## src/rtl/control_rw_flow.sv

```systemverilog
// Read/write command sequencer between the serial front end and the memory array.
// Optional transfer watchdog: define TIMEOUT_EN to abort XFER states after TIMEOUT_CYCLES.
module control_rw_flow #(
    parameter int TIMEOUT_CYCLES = 64
) (
    input  logic Clk,
    input  logic Reset,
    input  logic RW,
    input  logic ValidCmd,
    input  logic Active,
    input  logic Mode,
    input  logic TransferDone,
    output logic AccessMem,
    output logic RWMem,
    output logic SampleData,
    output logic TransferData,
    output logic Busy
);

    typedef enum logic [2:0] {
        IDLE,
        RD_ACCESS,
        RD_SAMPLE,
        RD_XFER,
        WR_XFER,
        WR_ACCESS
    } state_t;

    state_t state;
    state_t state_next;
    logic   mode_q;
    logic   timeout;

    wire cmd_accept = (state == IDLE) && ValidCmd && Active;

    // Direction is carried by the path the FSM takes; only Mode is needed later.
    // NOTE: sequential state uses non-blocking assignments so every register
    // samples pre-edge values regardless of block ordering.
    always_ff @(posedge Clk or posedge Reset) begin
        if (Reset) begin
            mode_q <= 1'b0;
        end else if (cmd_accept) begin
            mode_q <= Mode;
        end
    end

`ifdef TIMEOUT_EN
    localparam int CNT_W = $clog2(TIMEOUT_CYCLES + 1);

    logic [CNT_W-1:0] xfer_cnt;
    wire in_xfer = (state == RD_XFER) || (state == WR_XFER);

    // Counts cycles already spent in the current XFER stay; zero on entry.
    always_ff @(posedge Clk or posedge Reset) begin
        if (Reset) begin
            xfer_cnt <= '0;
        end else if (in_xfer && (state_next == state)) begin
            xfer_cnt <= xfer_cnt + CNT_W'(1);
        end else begin
            xfer_cnt <= '0;
        end
    end

    assign timeout = in_xfer && (xfer_cnt == CNT_W'(TIMEOUT_CYCLES - 1));
`else
    assign timeout = 1'b0;
`endif

    always_ff @(posedge Clk or posedge Reset) begin
        if (Reset) begin
            state <= IDLE;
        end else begin
            state <= state_next;
        end
    end

    // NOTE: next state defaults to the current state first, so no path through
    // the case statement can leave it unassigned and infer a latch.
    always_comb begin
        state_next = state;
        unique case (state)
            IDLE: begin
                if (cmd_accept) begin
                    if (!RW)       state_next = RD_ACCESS;
                    else if (Mode) state_next = WR_XFER;
                    else           state_next = WR_ACCESS;
                end
            end
            RD_ACCESS: state_next = RD_SAMPLE;
            RD_SAMPLE: state_next = RD_XFER;
            RD_XFER: begin
                if (!mode_q || TransferDone || timeout) state_next = IDLE;
            end
            WR_XFER: begin
                if (TransferDone)  state_next = WR_ACCESS;
                else if (timeout)  state_next = IDLE;
            end
            WR_ACCESS: state_next = IDLE;
            default:   state_next = IDLE;
        endcase

        // Loss of Active overrides every other exit condition.
        if ((state != IDLE) && !Active) state_next = IDLE;
    end

    // Moore outputs: pure decode of the registered state.
    always_comb begin
        AccessMem    = 1'b0;
        RWMem        = 1'b0;
        SampleData   = 1'b0;
        TransferData = 1'b0;
        Busy         = (state != IDLE);
        unique case (state)
            RD_ACCESS: AccessMem = 1'b1;
            RD_SAMPLE: SampleData = 1'b1;
            RD_XFER,
            WR_XFER:   TransferData = 1'b1;
            WR_ACCESS: begin
                AccessMem = 1'b1;
                RWMem     = 1'b1;
            end
            default: ;
        endcase
    end

endmodule

```

## config.mk

```make
export PLATFORM = ihp-sg13g2
export DESIGN_NAME = control_rw_flow
export DESIGN_NICKNAME = d
export VERILOG_FILES = /design/src/rtl/control_rw_flow.sv
export SDC_FILE = /design/constraint.sdc
export NUM_CORES = 1
export LEC_CHECK = 0
export BUFFER_PORTS_ARGS = -buffer_cell sg13g2_buf_2
export CORE_AREA = 18 18 81 84
export CTS_BUF_LIST = sg13g2_buf_4 sg13g2_buf_8
export DETAILED_ROUTE_END_ITERATION = 10
export DIE_AREA = 0 0 99 102
export GPL_TIMING_DRIVEN = 0
export PLACE_DENSITY_LB_ADDON = 0.15
export REMOVE_ABC_BUFFERS = 1
export SYNTH_ARGS = -nofsm -noshare
export SYNTH_HDL_FRONTEND = slang
export SYNTH_SLANG_ARGS = --single-unit
export TNS_END_PERCENT = 1
```

## constraint.sdc

```tcl
create_clock -name Clk -period 0.9 [get_ports Clk]
set_input_delay 0 -clock Clk [delete_from_list [all_inputs] [get_ports Clk]]
set_output_delay 0 -clock Clk [all_outputs]
set_load 0.01 [all_outputs]
```

## ihp-sg13g2_excerpts/config.mk

```make
# Some lines of ihp-sg13g2/config.mk
# A value set with ?= is a default, which the design's own settings replace.
export DONT_USE_CELLS += \
sg13g2_lgcp_1 \
sg13g2_sighold \
sg13g2_slgcp_1 \
sg13g2_dfrbp_2
export MIN_ROUTING_LAYER    ?= Metal2
export MAX_ROUTING_LAYER    ?= Metal5
```

## ihp-sg13g2_excerpts/tech.lef

```lef
# Some lines of ihp-sg13g2/lef/sg13g2_tech.lef
LAYER Metal2
  TYPE ROUTING ;
  DIRECTION VERTICAL ;
  PITCH 0.48 ;
  WIDTH 0.20 ;
END Metal2
LAYER Metal3
  TYPE ROUTING ;
  DIRECTION HORIZONTAL ;
  PITCH 0.42 ;
  WIDTH 0.20 ;
END Metal3
LAYER Metal4
  TYPE ROUTING ;
  DIRECTION VERTICAL ;
  PITCH 0.48 ;
  WIDTH 0.20 ;
END Metal4
LAYER Metal5
  TYPE ROUTING ;
  DIRECTION HORIZONTAL ;
  PITCH 0.42 ;
  WIDTH 0.20 ;
END Metal5
# Some lines of ihp-sg13g2/lef/sg13g2_stdcell.lef
SITE CoreSite
  CLASS CORE ;
  SIZE 0.48 BY 3.78 ;
END CoreSite
```

## ihp-sg13g2_excerpts/setRC.tcl

```tcl
# Some lines of ihp-sg13g2/setRC.tcl
# Resistance in kohm and capacitance in pF, per um of wire. Final timing uses extracted values instead.
set_layer_rc -layer Metal2 -resistance 2.53519E-03 -capacitance 1.69121E-04
set_layer_rc -layer Metal3 -resistance 1.54329E-03 -capacitance 1.82832E-04
set_layer_rc -layer Metal4 -resistance 6.31424E-04 -capacitance 1.66454E-04
set_layer_rc -layer Metal5 -resistance 6.84051E-04 -capacitance 8.57431E-05
set_wire_rc -signal -resistance 2.07259E-03 -capacitance 1.73072E-04
set_wire_rc -clock -resistance 2.48603E-03 -capacitance 1.44812E-04
```

## ihp-sg13g2_excerpts/cells.lib

```liberty
/* Parts of the Liberty data used for synthesis and timing (excerpt, values as in the source).
   Cells: for some kinds of gate, the type with the most total area after synthesis of the first
   run. It also covers part of the worst setup path after layout of the first run. Some of that
   path's arcs have their delay table, in full. Further tables are examples, with their first few
   index points only. Everything else is left out. */
/* ihp-sg13g2/lib/sg13g2_stdcell_typ_1p20V_25C.lib */
library (sg13g2_stdcell_typ_1p20V_25C) {
  delay_model : table_lookup;
  capacitive_load_unit (1,pf);
  leakage_power_unit : "1pW";
  time_unit : "1ns";
  voltage_unit : "1V";
  input_threshold_pct_fall : 50;
  input_threshold_pct_rise : 50;
  nom_temperature : 25;
  nom_voltage : 1.2;
  output_threshold_pct_fall : 50;
  output_threshold_pct_rise : 50;
  slew_lower_threshold_pct_fall : 20;
  slew_lower_threshold_pct_rise : 20;
  slew_upper_threshold_pct_fall : 80;
  slew_upper_threshold_pct_rise : 80;
  operating_conditions (sg13g2_stdcell_typ_1p20V_25C) {
    process : 1;
    temperature : 25;
    voltage : 1.2;
  }
  lu_table_template (TIMING_DELAY_7x7ds1) {
    variable_1 : input_net_transition;
    variable_2 : total_output_net_capacitance;
  }
  power_lut_template (passive_POWER_7x1ds1) {
    variable_1 : input_transition_time;
  }
  cell (sg13g2_and2_1) {
    area : 9.072;
    cell_leakage_power : 137.61;
    pin (X) {
      direction : "output";
      function : "(A*B)";
      max_capacitance : 0.3;
    }
    pin (A) {
      direction : "input";
      capacitance : 0.00254256;
    }
    pin (B) {
      direction : "input";
      capacitance : 0.00253612;
    }
  }
  cell (sg13g2_buf_1) {
    area : 7.2576;
    pin (X) {
      direction : "output";
      function : "A";
      max_capacitance : 0.3;
      timing () {
        related_pin : "A";
        timing_sense : positive_unate;
        timing_type : combinational;
        cell_fall (TIMING_DELAY_7x7ds1) {
          index_1 ("0.0186, 0.0966, 0.174, 0.3294, 0.6408, 1.263, 2.5074");
          index_2 ("0.001, 0.0234, 0.039, 0.0648, 0.108, 0.18, 0.3");
          values ( \
            "0.0526983, 0.107891, 0.142774, 0.200168, 0.296146, 0.455843, 0.722237", \
            "0.0854813, 0.142136, 0.177085, 0.234525, 0.330515, 0.491617, 0.756459", \
            "0.105421, 0.163464, 0.198522, 0.256115, 0.352066, 0.511884, 0.778005", \
            "0.132725, 0.194589, 0.229552, 0.287209, 0.383192, 0.54323, 0.809102", \
            "0.16867, 0.237272, 0.27227, 0.32979, 0.425438, 0.585066, 0.851331", \
            "0.212305, 0.292907, 0.329177, 0.387075, 0.482603, 0.641712, 0.908017", \
            "0.262584, 0.362418, 0.402889, 0.463657, 0.559591, 0.719389, 0.985341" \
          );
        }
      }
    }
    pin (A) {
      direction : "input";
      capacitance : 0.00226339;
    }
  }
  cell (sg13g2_dfrbpq_1) {
    area : 48.9888;
    cell_leakage_power : 510.516;
    pin (Q) {
      direction : "output";
      function : "IQ";
      max_capacitance : 0.3;
    }
    pin (CLK) {
      direction : "input";
      capacitance : 0.00276968;
      internal_power () {
        rise_power (passive_POWER_7x1ds1) {
          index_1 ("0.0186, 0.0966, 0.174");
          values ( \
            "0.0110468, 0.0106605, 0.0106869" \
          );
        }
      }
    }
    pin (D) {
      direction : "input";
      capacitance : 0.00141962;
    }
    pin (RESET_B) {
      direction : "input";
      capacitance : 0.00508666;
    }
    ff (IQ,IQN) {
      clear : "RESET_B'";
      clocked_on : "CLK";
      next_state : "D";
    }
  }
  cell (sg13g2_dfrbpq_2) {
    area : 50.8032;
    pin (Q) {
      direction : "output";
      function : "IQ";
      max_capacitance : 0.6;
      timing () {
        related_pin : "CLK";
        timing_sense : non_unate;
        timing_type : rising_edge;
        cell_rise (TIMING_DELAY_7x7ds1) {
          index_1 ("0.0186, 0.0966, 0.174, 0.3294, 0.6408, 1.263, 2.5074");
          index_2 ("0.001, 0.0468, 0.078, 0.1296, 0.216, 0.36, 0.6");
          values ( \
            "0.167479, 0.239245, 0.282804, 0.354412, 0.474129, 0.673521, 1.006", \
            "0.205028, 0.276785, 0.320311, 0.392013, 0.511729, 0.711206, 1.04357", \
            "0.230715, 0.302456, 0.345941, 0.417511, 0.537241, 0.736556, 1.0695", \
            "0.269105, 0.340814, 0.384362, 0.455974, 0.575667, 0.774967, 1.10725", \
            "0.3243, 0.396061, 0.439583, 0.511148, 0.630938, 0.830225, 1.16242", \
            "0.400433, 0.47233, 0.515871, 0.587529, 0.707205, 0.906748, 1.23883", \
            "0.502744, 0.575123, 0.618683, 0.690349, 0.810033, 1.00941, 1.34157" \
          );
        }
      }
    }
    pin (CLK) {
      direction : "input";
      capacitance : 0.00277906;
    }
    pin (D) {
      direction : "input";
      capacitance : 0.00142328;
    }
    pin (RESET_B) {
      direction : "input";
      capacitance : 0.00513072;
    }
    ff (IQ,IQN) {
      clear : "RESET_B'";
      clocked_on : "CLK";
      next_state : "D";
    }
  }
  cell (sg13g2_nand2_1) {
    area : 7.2576;
    cell_leakage_power : 81.2456;
    pin (Y) {
      direction : "output";
      function : "!(A*B)";
      max_capacitance : 0.3;
    }
    pin (A) {
      direction : "input";
      capacitance : 0.00288593;
    }
    pin (B) {
      direction : "input";
      capacitance : 0.00297812;
    }
  }
  cell (sg13g2_nor2b_2) {
    area : 12.7008;
    pin (Y) {
      direction : "output";
      function : "!(A+!B_N)";
      max_capacitance : 0.6;
      timing () {
        related_pin : "B_N";
        timing_sense : positive_unate;
        timing_type : combinational;
        cell_rise (TIMING_DELAY_7x7ds1) {
          index_1 ("0.0186, 0.0966, 0.174, 0.3294, 0.6408, 1.263, 2.5074");
          index_2 ("0.001, 0.0468, 0.078, 0.1296, 0.216, 0.36, 0.6");
          values ( \
            "0.0785573, 0.213982, 0.30378, 0.452294, 0.700361, 1.11411, 1.80351", \
            "0.116584, 0.252127, 0.34221, 0.490906, 0.739416, 1.15316, 1.84362", \
            "0.14183, 0.278166, 0.368214, 0.51686, 0.765546, 1.17908, 1.86885", \
            "0.178896, 0.316831, 0.406917, 0.555457, 0.803968, 1.21797, 1.90772", \
            "0.230183, 0.372619, 0.462722, 0.611102, 0.859727, 1.27363, 1.96328", \
            "0.299348, 0.451771, 0.541562, 0.690273, 0.938432, 1.35275, 2.04218", \
            "0.39223, 0.563752, 0.653312, 0.801278, 1.05065, 1.46385, 2.15312" \
          );
        }
      }
    }
    pin (A) {
      direction : "input";
      capacitance : 0.00567165;
    }
    pin (B_N) {
      direction : "input";
      capacitance : 0.00268047;
    }
  }
}
```

---- Use of the excerpt's cells after synthesis of the first run ----
instances and area
  library cell      count  area (µm²)
  dfrbpq_1          4      196.0
  and2_1            4      36.3
  nand2_1           5      36.3
  nor2b_2           1      12.7
  other types (14)  22     212.2
  total             36     493.4

---- Cell delays on the worst setup path of the routed design of the first run ----
Loads are pin plus wire capacitance. Wire resistance can move a delay away from a plain table lookup.
launch
  path type ............................... reg-to-reg
  clock arrival at the launching flip-flop .. 0.1530 ns
arc by arc
  library cell  pins      edges         wire delay to the input (ns)  input slew (ns)  load capacitance (pF)  cell delay (ns)
  dfrbpq_2      CLK -> Q  rise -> rise  0.0000                        0.0266           0.0206                 0.2020
  nor2b_2       B_N -> Y  rise -> rise  0.0003                        0.0541           0.0084                 0.1177
  a22oi_1       B2 -> Y   rise -> fall  0.0001                        0.0664           0.0064                 0.0750
  or2_1         A -> X    fall -> fall  0.0000                        0.0822           0.0100                 0.1430
  buf_1         A -> X    fall -> fall  0.0001                        0.0478           0.0047                 0.0742
  a22oi_1       B2 -> Y   fall -> rise  0.0000                        0.0252           0.0042                 0.0704
end of the path
  arrival time ............................ 0.8357 ns
  required time ........................... 0.9225 ns
  slack ................................... 0.0868 ns

==> flow_metrics.env, run 1 <==
export IMPL_outcome="finished clean"
export IMPL_drive_gt1_share_pct=31.0
export IMPL_max_slew_margin_rel_pct=94.0
export IMPL_antenna_cells=0
export IMPL_yosysWarnings=1
export IMPL_root_buffer="buf_4"
export IMPL_powerDensity_nw_per_um2=1220
export IMPL_cts_sinks=4
export IMPL_dr_wl_metal4_um=0
export IMPL_tap_cells=0
export IMPL_setup_viol=0
export IMPL_rsz0062_at_grt="false"
export IMPL_worstPathArrival_ns=0.84
export IMPL_hold_path_class="in -> reg"
export IMPL_synth_top_cells_by_area="dfrbpq_1 40%, and2_1 7.4%, nand2_1 7.4%"
export IMPL_grt_overflow_total=0
export IMPL_syn_to_final_growth_pct=41.5
export IMPL_clk_pin_slew_ns=0.03
export IMPL_slew_violations=0
export IMPL_end_kind="flop"
export IMPL_synth_cells=36
export IMPL_fp_dieH_um=102
export IMPL_initial_core_util_pct=12.3
export IMPL_core_um2=4010
export IMPL_clock_latency_ns=0.15
export IMPL_nNetsFinal=67
export IMPL_fp_dieArea_um2=10100
export IMPL_cts_hold_buf=0
export IMPL_drt_total_wl_um=1180
export IMPL_cts_buffers=3
export IMPL_yosys_most_used_dff="dfrbpq_1"
export IMPL_ys_seq_area_share_pct=39.7
export IMPL_synth_compound_area_share_pct=15.1
export IMPL_metal2_length_um=727
export IMPL_tightest_slew_ns=0.151
export IMPL_synth_xor_area_share_pct=0
export IMPL_crit_top_cell="a22oi_1"
export IMPL_crit_family="simple AND/OR/NAND/NOR gates"
export IMPL_cp_slowest_cell="dfrbpq_2"
export IMPL_min_from="Mode"
export IMPL_clockBufferDepth=2
export IMPL_postRouteAntennaNets=0
export IMPL_slowest_delay_ns=0.20
export IMPL_htreeDepth=1
export IMPL_hold_viol=0
export IMPL_max_freq_mhz=1230
export IMPL_grt_max_degree=9
export IMPL_cp_start_kind="flop"
export IMPL_antenna_found_initial=0
export IMPL_core_rowCount=17
export IMPL_metal3_wirelength_um=451
export IMPL_path_class="reg -> reg"
export IMPL_io_pin_count=12
export IMPL_fanout_violations=0
export IMPL_wl_per_cell_um=20.3
export IMPL_ir_worst_vdd_mv=1.34
export IMPL_period_minus_slack_ns=0.813
export IMPL_dieWidth_um=99
export IMPL_setup_tns_ns=0
export IMPL_grt_first_pass_wirelength_um=1850
export IMPL_p_total_uw=853
export IMPL_cts_tree="done"
export IMPL_fin_skew_ns=0.000344
export IMPL_synth_comb_area_leader="simple AND/OR/NAND/NOR gates"
export IMPL_cp_buffers_inverters=1
export IMPL_avgViaCountPerCell=4.95
export IMPL_leakage_nw=205
export IMPL_max_cap_violations=0
export IMPL_crit_start="state[1]"
export IMPL_hpwl_um=907
export IMPL_drtPass1Iterations=4
export IMPL_period_share_pct=90.4
export IMPL_netlist_top_cell_by_area="dfrbpq_1"
export IMPL_syn_area_um2=494
export IMPL_grt_total_usage_pct=1.80
export IMPL_grt_pass1_vias=291
export IMPL_place_congestion=0.462
export IMPL_vias=287
export IMPL_r2r_start="state[1]"
export IMPL_port_buffer_count=11
export IMPL_synthMuxAreaShare_pct=3.68
export IMPL_synth_top_area_share_pct=39.7
export IMPL_fillers=315
export IMPL_synth_simple_area_share_pct=38.2
export IMPL_synth_seq_cells=4
export IMPL_synth_area_per_cell_um2=13.7
export IMPL_path_cells="nor2b_2 > a22oi_1 > or2_1 > buf_1 > a22oi_1"
export IMPL_drtIter0Drc=17
export IMPL_path_max_fanout=5
export IMPL_required_ns=0.92
export IMPL_ys_types=18
export IMPL_drc=0
cell type report:
cell class | instances | area, µm² | share of cell area (%)
repair buffers | 19 | 158 | 22.6
inverters | 3 | 16.3 | 2.34
flip-flops and latches | 4 | 200 | 28.6
clock buffers | 3 | 43.5 | 6.23
multi-input cells | 29 | 281 | 40.3
sequential cells by signal (all words and copies together) (netlist names):
register,flops
mode_q,1
state,3
cells by family (layout without fill, tap and decap cells):
group           after synthesis  after routing
compound gates                7              7
mux                           1              1
flops                         4              4
buf+inv                       3             25
simple gates                 21             21
cell usage after synthesis (all sizes together) (2+ instances only):
master	instances
nand2	5
and2	4
dfrbpq	4
nor2b	4
a22oi	3
inv	3
a21oi	2
nand2b	2
nor2	2
final timing paths:
| path | cells past startpoint | slack [ns] | endpoint |
|---|---|---|---|
| worst max-delay path | 5 | 0.09 | state[2] |
| worst min-delay path | 2 | 0.04 | mode_q |
| worst max register to register | 5 | 0.09 | state[2] |
| worst min register to register | 1 | 0.32 | mode_q |
| max in group asynchronous | 2 | 0.76 | mode_q |
| min in group asynchronous | 2 | 0.12 | state[1] |
repair_timing:
action / CTS / global route
endpoints found under the setup margin: 1 / 3
pin swaps: 1 / 2
setup buffers: 1 / 7
resized for setup: 1 / 1
metal layers:
metal	global-route usage, %	vias up	part of all wire [%]
Metal5	0	-	0
Metal4	0	0	0
Metal3	2.45	0	38
Metal2	5.03	118	62
Metal1	-	169	-
placed cells by master (no fill, tap or decap), types with 2 or more instances in the layout:
cell type,Yosys,layout
buf_2,0,11
buf_1,0,8
nand2_1,5,5
and2_1,4,4
a22oi_1,3,3
nor2b_1,3,3
inv_1,3,3
buf_4,0,3
nand2b_1,2,2
a21oi_1,2,2
dfrbpq_1,4,2
dfrbpq_2,0,2
power breakdown:
part / internal, mW / total [mW] / switching, mW
Clock: 0.121 / 0.168 / 0.0469
Sequential: 0.332 / 0.378 / 0.0463
Combinational: 0.166 / 0.307 / 0.140
Total: 0.619 / 0.853 / 0.233
metrics by stage:
stage          util, %  hold WS, ns  setup WS, ns  std cells  area, µm²
2_1_floorplan        -        0.104        0.0523         36        494
3_3_place_gp      14.8        0.204       -0.0815         47        593
3_5_place_dp      14.8        0.204       -0.0374         47        593
4_1_cts           16.1       0.0432       0.00364         51        646
5_1_grt           17.4       0.0430       0.00332         58        699
6_report          17.4       0.0445        0.0868         58        699
No activity file was read; power rests on OpenSTA's default activity.
==> run 2, diff against run 1 <==
--- a/config.mk
+++ b/config.mk
@@ -5,11 +5,11 @@
 export SDC_FILE = /design/constraint.sdc
 export NUM_CORES = 1
 export LEC_CHECK = 0
-export BUFFER_PORTS_ARGS = -buffer_cell sg13g2_buf_2
-export CORE_AREA = 18 18 81 84
+export CORE_AREA = 20 20 83 86
 export CTS_BUF_LIST = sg13g2_buf_4 sg13g2_buf_8
 export DETAILED_ROUTE_END_ITERATION = 10
-export DIE_AREA = 0 0 99 102
+export DIE_AREA = 0 0 103 106
+export DONT_BUFFER_PORTS = 1
 export GPL_TIMING_DRIVEN = 0
 export PLACE_DENSITY_LB_ADDON = 0.15
 export REMOVE_ABC_BUFFERS = 1
==> run 2 against run 1 <==
Net effect: maximum frequency is 5.1% lower; combinational power is 18% lower; critical path depth is the same; flip-flop and latch count did not move; worst hold slack lost 0.020 ns; register-to-register slack worse by 0.04 ns; die area rose by 8.1%; sequential power is 2% higher.
==> flow_metrics.env, run 2 (synthesized netlist as in run 1, its figures left out) <==
export IMPL_wl_per_cell_um=26.3
export IMPL_hold_viol=0
export IMPL_max_slew_margin_rel_pct=94.1
export IMPL_worst_slack_ns=0.0429
export IMPL_path_class="reg -> reg"
export IMPL_cp_start_kind="flop"
export IMPL_drc=0
export IMPL_outcome="finished clean"
export IMPL_clk_pin_slew_ns=0.03
export IMPL_powerDensity_nw_per_um2=1280
export IMPL_grt_max_degree=9
export IMPL_cts_buffers=3
export IMPL_fanout_violations=0
export IMPL_fp_dieH_um=106
export IMPL_drtIter0Drc=10
export IMPL_period_share_pct=95.2
export IMPL_avgViaCountPerCell=5.34
export IMPL_drive_gt1_share_pct=17.0
export IMPL_cts_tree="done"
export IMPL_final_cell_mix="5 x nand2_1, 5 x buf_1, 4 x and2_1"
export IMPL_path_max_fanout=7
export IMPL_p_switching_uw=223
export IMPL_root_buffer="buf_4"
export IMPL_slowest_delay_ns=0.20
export IMPL_path_cells="buf_1 > nor2_2 > a22oi_1 > or2_1 > a221oi_1"
export IMPL_top_register="state"
export IMPL_place_congestion=0.484
export IMPL_p_clk_share_pct=20.8
export IMPL_max_cap_violations=0
export IMPL_hold_path_class="in -> reg"
export IMPL_dieWidth_um=103
export IMPL_drtPass1Iterations=2
export IMPL_worstPathArrival_ns=0.87
export IMPL_drt_total_wl_um=1240
export IMPL_vias=251
export IMPL_port_buffer_count=0
export IMPL_leakage_nw=197
export IMPL_cts_sinks=4
export IMPL_period_minus_slack_ns=0.857
export IMPL_grt_pass1_vias=238
export IMPL_setup_viol=0
export IMPL_pwr_share_comb_pct=31.4
export IMPL_fp_dieArea_um2=10900
export IMPL_largest_reg_flops=3
export IMPL_core_um2=3770
export IMPL_io_pin_count=12
export IMPL_cp_slowest_cell="dfrbpq_2"
export IMPL_rsz0062_at_grt="true"
export IMPL_postRouteAntennaNets=0
export IMPL_tap_cells=0
export IMPL_ff2ff_setup_slack_ns=0.04
export IMPL_grt_total_usage_pct=1.71
export IMPL_initial_core_util_pct=13.1
export IMPL_required_ns=0.92
export IMPL_fin_util_pct=16.6
export IMPL_antenna_cells=0
export IMPL_end_kind="flop"
export IMPL_p_sw_share_pct=27.6
export IMPL_grt_overflow_total=0
export IMPL_grt_first_pass_wirelength_um=1770
export IMPL_nNetsFinal=56
export IMPL_internal_power_uw=583
export IMPL_pre_cts_ws_ns=-0.0498
export IMPL_fin_skew_ns=0.000234
export IMPL_whs_path_depth=3
export IMPL_reg2reg_depth=5
export IMPL_clockBufferDepth=2
export IMPL_clock_latency_ns=0.15
export IMPL_core_rowCount=16
export IMPL_reg_top3="state: 3 flops, mode_q: 1 flops"
export IMPL_syn_to_final_growth_pct=27.2
export IMPL_p_seq_share_pct=47.8
export IMPL_htreeDepth=1
export IMPL_ir_worst_vdd_mv=1.10
export IMPL_slew_violations=0
export IMPL_max_freq_mhz=1170
export IMPL_tightest_slew_ns=0.148
export IMPL_antenna_found_initial=0
-- run 2: changes by cell type in the layout (fill, tap and decap cells not counted), sizes merged --
| cell | delta |
|---|---|
| buf | -14 |
| dlygate4sd3 | +3 |
-- run 2: worst paths after layout --
check | endpoint | from
min in group asynchronous | state[1] | Reset
max | state[0] | state[1]
min reg2reg | mode_q | mode_q
max reg2reg | state[0] | state[1]
max in group asynchronous | mode_q | Reset
min | state[0] | RW
-- run 2: routing by layer --
layer	GRT usage, %	part of all wire, %	vias up	wire length, µm
Metal2	4.83	60	104	747
Metal4	0	0	0	0
Metal1	-	-	147	-
Metal3	2.37	40	0	489
Metal5	0	0	-	0
-- run 2: per-stage QoR --
step	std cells	power [mW]	cell area (µm²)	setup TNS [ns]	hold WS, ns
floorplan	36	0.534	494	0	0.104
global placement	36	0.595	494	-0.103	0.132
detailed placement	36	0.589	494	-0.0498	0.124
CTS	43	0.778	595	0	0.0247
global route	47	0.859	628	-0.0196	0.0367
finish	47	0.805	628	0	0.0246
-- run 2: repair_timing --
item	CTS	global route
gates cloned	0	0
pin swaps	1	3
hold buffers	3	0
gates resized for setup	1	2
hold endpoints to repair	3	0
setup buffers	1	4
setup endpoints to repair	2	3
-- run 2: cell type report --
class	count	area, µm²
Sequential cell	4	201
Fill cell	286	3150
Multi-Input combinational cell	29	281
Inverter	3	16.3
Timing Repair Buffer	8	85.3
Clock buffer	3	43.5
-- run 2: critical path: cells and delay by family (launching register included) --
| family | cells | cell delay (ns) |
|---|---|---|
| compound gates | 2 | 0.23 |
| buf+inv | 1 | 0.08 |
| flops | 1 | 0.20 |
| simple gates | 2 | 0.22 |
-- run 2: power groups by stage --
stage	logic (mW)	registers, mW	clock network [mW]
after detailed placement	0.201	0.388	0
after global placement	0.205	0.390	0
final	0.253	0.385	0.167
after global routing	0.283	0.395	0.180
after CTS	0.220	0.389	0.170
after floorplan	0.167	0.367	0
==> run 3, diff against run 2 <==
--- a/config.mk
+++ b/config.mk
@@ -13,6 +13,7 @@
 export GPL_TIMING_DRIVEN = 0
 export PLACE_DENSITY_LB_ADDON = 0.15
 export REMOVE_ABC_BUFFERS = 1
+export SETUP_SLACK_MARGIN = 0.15
 export SYNTH_ARGS = -nofsm -noshare
 export SYNTH_HDL_FRONTEND = slang
 export SYNTH_SLANG_ARGS = --single-unit
==> run 3 against run 2 <==
Net effect: register-to-register slack improved by 0.08 ns; clock skew barely moved; non-clock buffer count rose by 5; worst setup slack better by 0.068 ns; worst hold slack about the same; maximum frequency is 8.6% higher; largest cell class unchanged.
==> flow_metrics.env, run 3 (synthesized netlist as in run 1, its figures left out) <==
export IMPL_drtIter0Drc=14
export IMPL_drive_gt1_share_pct=19.2
export IMPL_end_kind="output pin"
export IMPL_final_common_cell="buf_1"
export IMPL_core_um2=3770
export IMPL_fin_area_um2=671
export IMPL_reg_top3="state: 3 flops, mode_q: 1 flops"
export IMPL_drtPass1Iterations=2
export IMPL_ir_worst_vdd_mv=0.893
export IMPL_vias=261
export IMPL_nNetsFinal=61
export IMPL_cts_tree="done"
export IMPL_period_minus_slack_ns=0.789
export IMPL_whs_path_depth=3
export IMPL_syn_to_final_growth_pct=36.0
export IMPL_internal_power_uw=602
export IMPL_core_rowCount=16
export IMPL_powerDensity_nw_per_um2=1240
export IMPL_port_buffer_count=0
export IMPL_rsz0062_at_grt="true"
export IMPL_drt_total_wl_um=1260
export IMPL_p_switching_uw=232
export IMPL_period_share_pct=87.7
export IMPL_dieWidth_um=103
export IMPL_top_register="state"
export IMPL_tightest_slew_ns=0.151
export IMPL_wl_per_cell_um=24.3
export IMPL_outcome="finished clean"
export IMPL_avgViaCountPerCell=5.02
export IMPL_htreeDepth=1
export IMPL_p_total_uw=834
export IMPL_max_cap_violations=0
export IMPL_leakage_nw=195
export IMPL_cts_buffers=3
export IMPL_p_seq_share_pct=44.5
export IMPL_layout_cells_non_filler=52
export IMPL_antenna_cells=0
export IMPL_postRouteAntennaNets=0
export IMPL_grt_pass1_vias=271
export IMPL_path_max_fanout=4
export IMPL_p_sw_share_pct=27.8
export IMPL_clock_latency_ns=0.15
export IMPL_largest_reg_flops=3
export IMPL_antenna_found_initial=0
export IMPL_slew_violations=0
export IMPL_setup_viol=0
export IMPL_setup_tns_ns=0
export IMPL_required_ns=0.90
export IMPL_path_class="reg -> out"
export IMPL_grt_overflow_total=0
export IMPL_grt_first_pass_wirelength_um=1900
export IMPL_drc=0
export IMPL_max_slew_margin_rel_pct=94.0
export IMPL_fin_skew_ns=0.000271
export IMPL_fp_dieH_um=106
export IMPL_placedInstanceArea_um2=494
export IMPL_clk_pin_slew_ns=0.03
export IMPL_final_cell_mix="9 x buf_1, 5 x nand2_1, 4 x and2_1"
export IMPL_fp_dieArea_um2=10900
export IMPL_root_buffer="buf_4"
export IMPL_cp_start_kind="flop"
export IMPL_max_freq_mhz=1270
export IMPL_p_clk_share_pct=20.1
export IMPL_worstPathArrival_ns=0.79
export IMPL_grt_total_usage_pct=1.81
export IMPL_cts_sinks=4
export IMPL_io_pin_count=12
export IMPL_pwr_share_comb_pct=35.4
export IMPL_place_congestion=0.484
export IMPL_fanout_violations=0
export IMPL_tap_cells=0
export IMPL_hold_path_class="in -> reg"
export IMPL_clockBufferDepth=2
export IMPL_hold_viol=0
export IMPL_reg2reg_depth=4
export IMPL_initial_core_util_pct=13.1
export IMPL_dp_cells=36
export IMPL_grt_max_degree=9
==> run 3: cell types whose count changed in the layout (fill, tap and decap cells not counted), sizes merged <==
cell / previous run / this run
buf: 8 / 13
==> run 3: final cells by class <==
cell class	instances	area [µm²]
Fill cell	285	3100
Multi-Input combinational cell	29	287
Sequential cell	4	201
Timing Repair Buffer	13	123
Clock buffer	3	43.5
Inverter	3	16.3
==> run 3: timing repair <==
item                       4_1_cts  5_1_grt
setup buffers                    8        2
pin swaps                        4        2
hold endpoints to repair         3        0
hold buffers                     3        0
gates resized for setup          3        2
setup endpoints to repair        7        7
==> run 3: power groups by stage <==
stage                     registers, mW  logic (mW)  clock network [mW]
after floorplan                   0.367       0.167                   0
after global placement            0.390       0.205                   0
after detailed placement          0.388       0.201                   0
after CTS                         0.374       0.279               0.170
after global routing              0.381       0.333               0.180
final                             0.372       0.295               0.167
==> run 3: worst paths after layout <==
| path | end | slack [ns] | start |
|---|---|---|---|
| setup / recovery | RWMem | 0.11 | state[1] |
| hold / removal | state[0] | 0.03 | RW |
| setup reg to reg | state[0] | 0.12 | state[1] |
| hold reg to reg | mode_q | 0.32 | mode_q |
| max in group asynchronous | mode_q | 0.83 | Reset |
| min in group asynchronous | state[1] | 0.05 | Reset |
==> run 3: per-stage QoR <==
step / setup slack, ns / hold slack, ns / utilization [%]
after floorplan: 0.0523 / 0.104 / -
after global placement: -0.0853 / 0.132 / 13.1
after detailed placement: -0.0498 / 0.124 / 13.1
final: 0.111 / 0.0251 / 17.8
after CTS: 0.116 / 0.0249 / 17.2
after global routing: 0.0418 / 0.0367 / 17.8
==> run 3: metal layers <==
metal	global-route usage [%]	routed length, µm
Metal2	5.01	740
Metal3	2.60	524
Metal4	0	0
Metal5	0	0
==> run 3: critical path, stage by stage, from the launching register on <==
cell and delay, ns:
dfrbpq_2 0.19, buf_1 0.07, buf_1 0.08, nor2b_1 0.14, and2_1 0.16
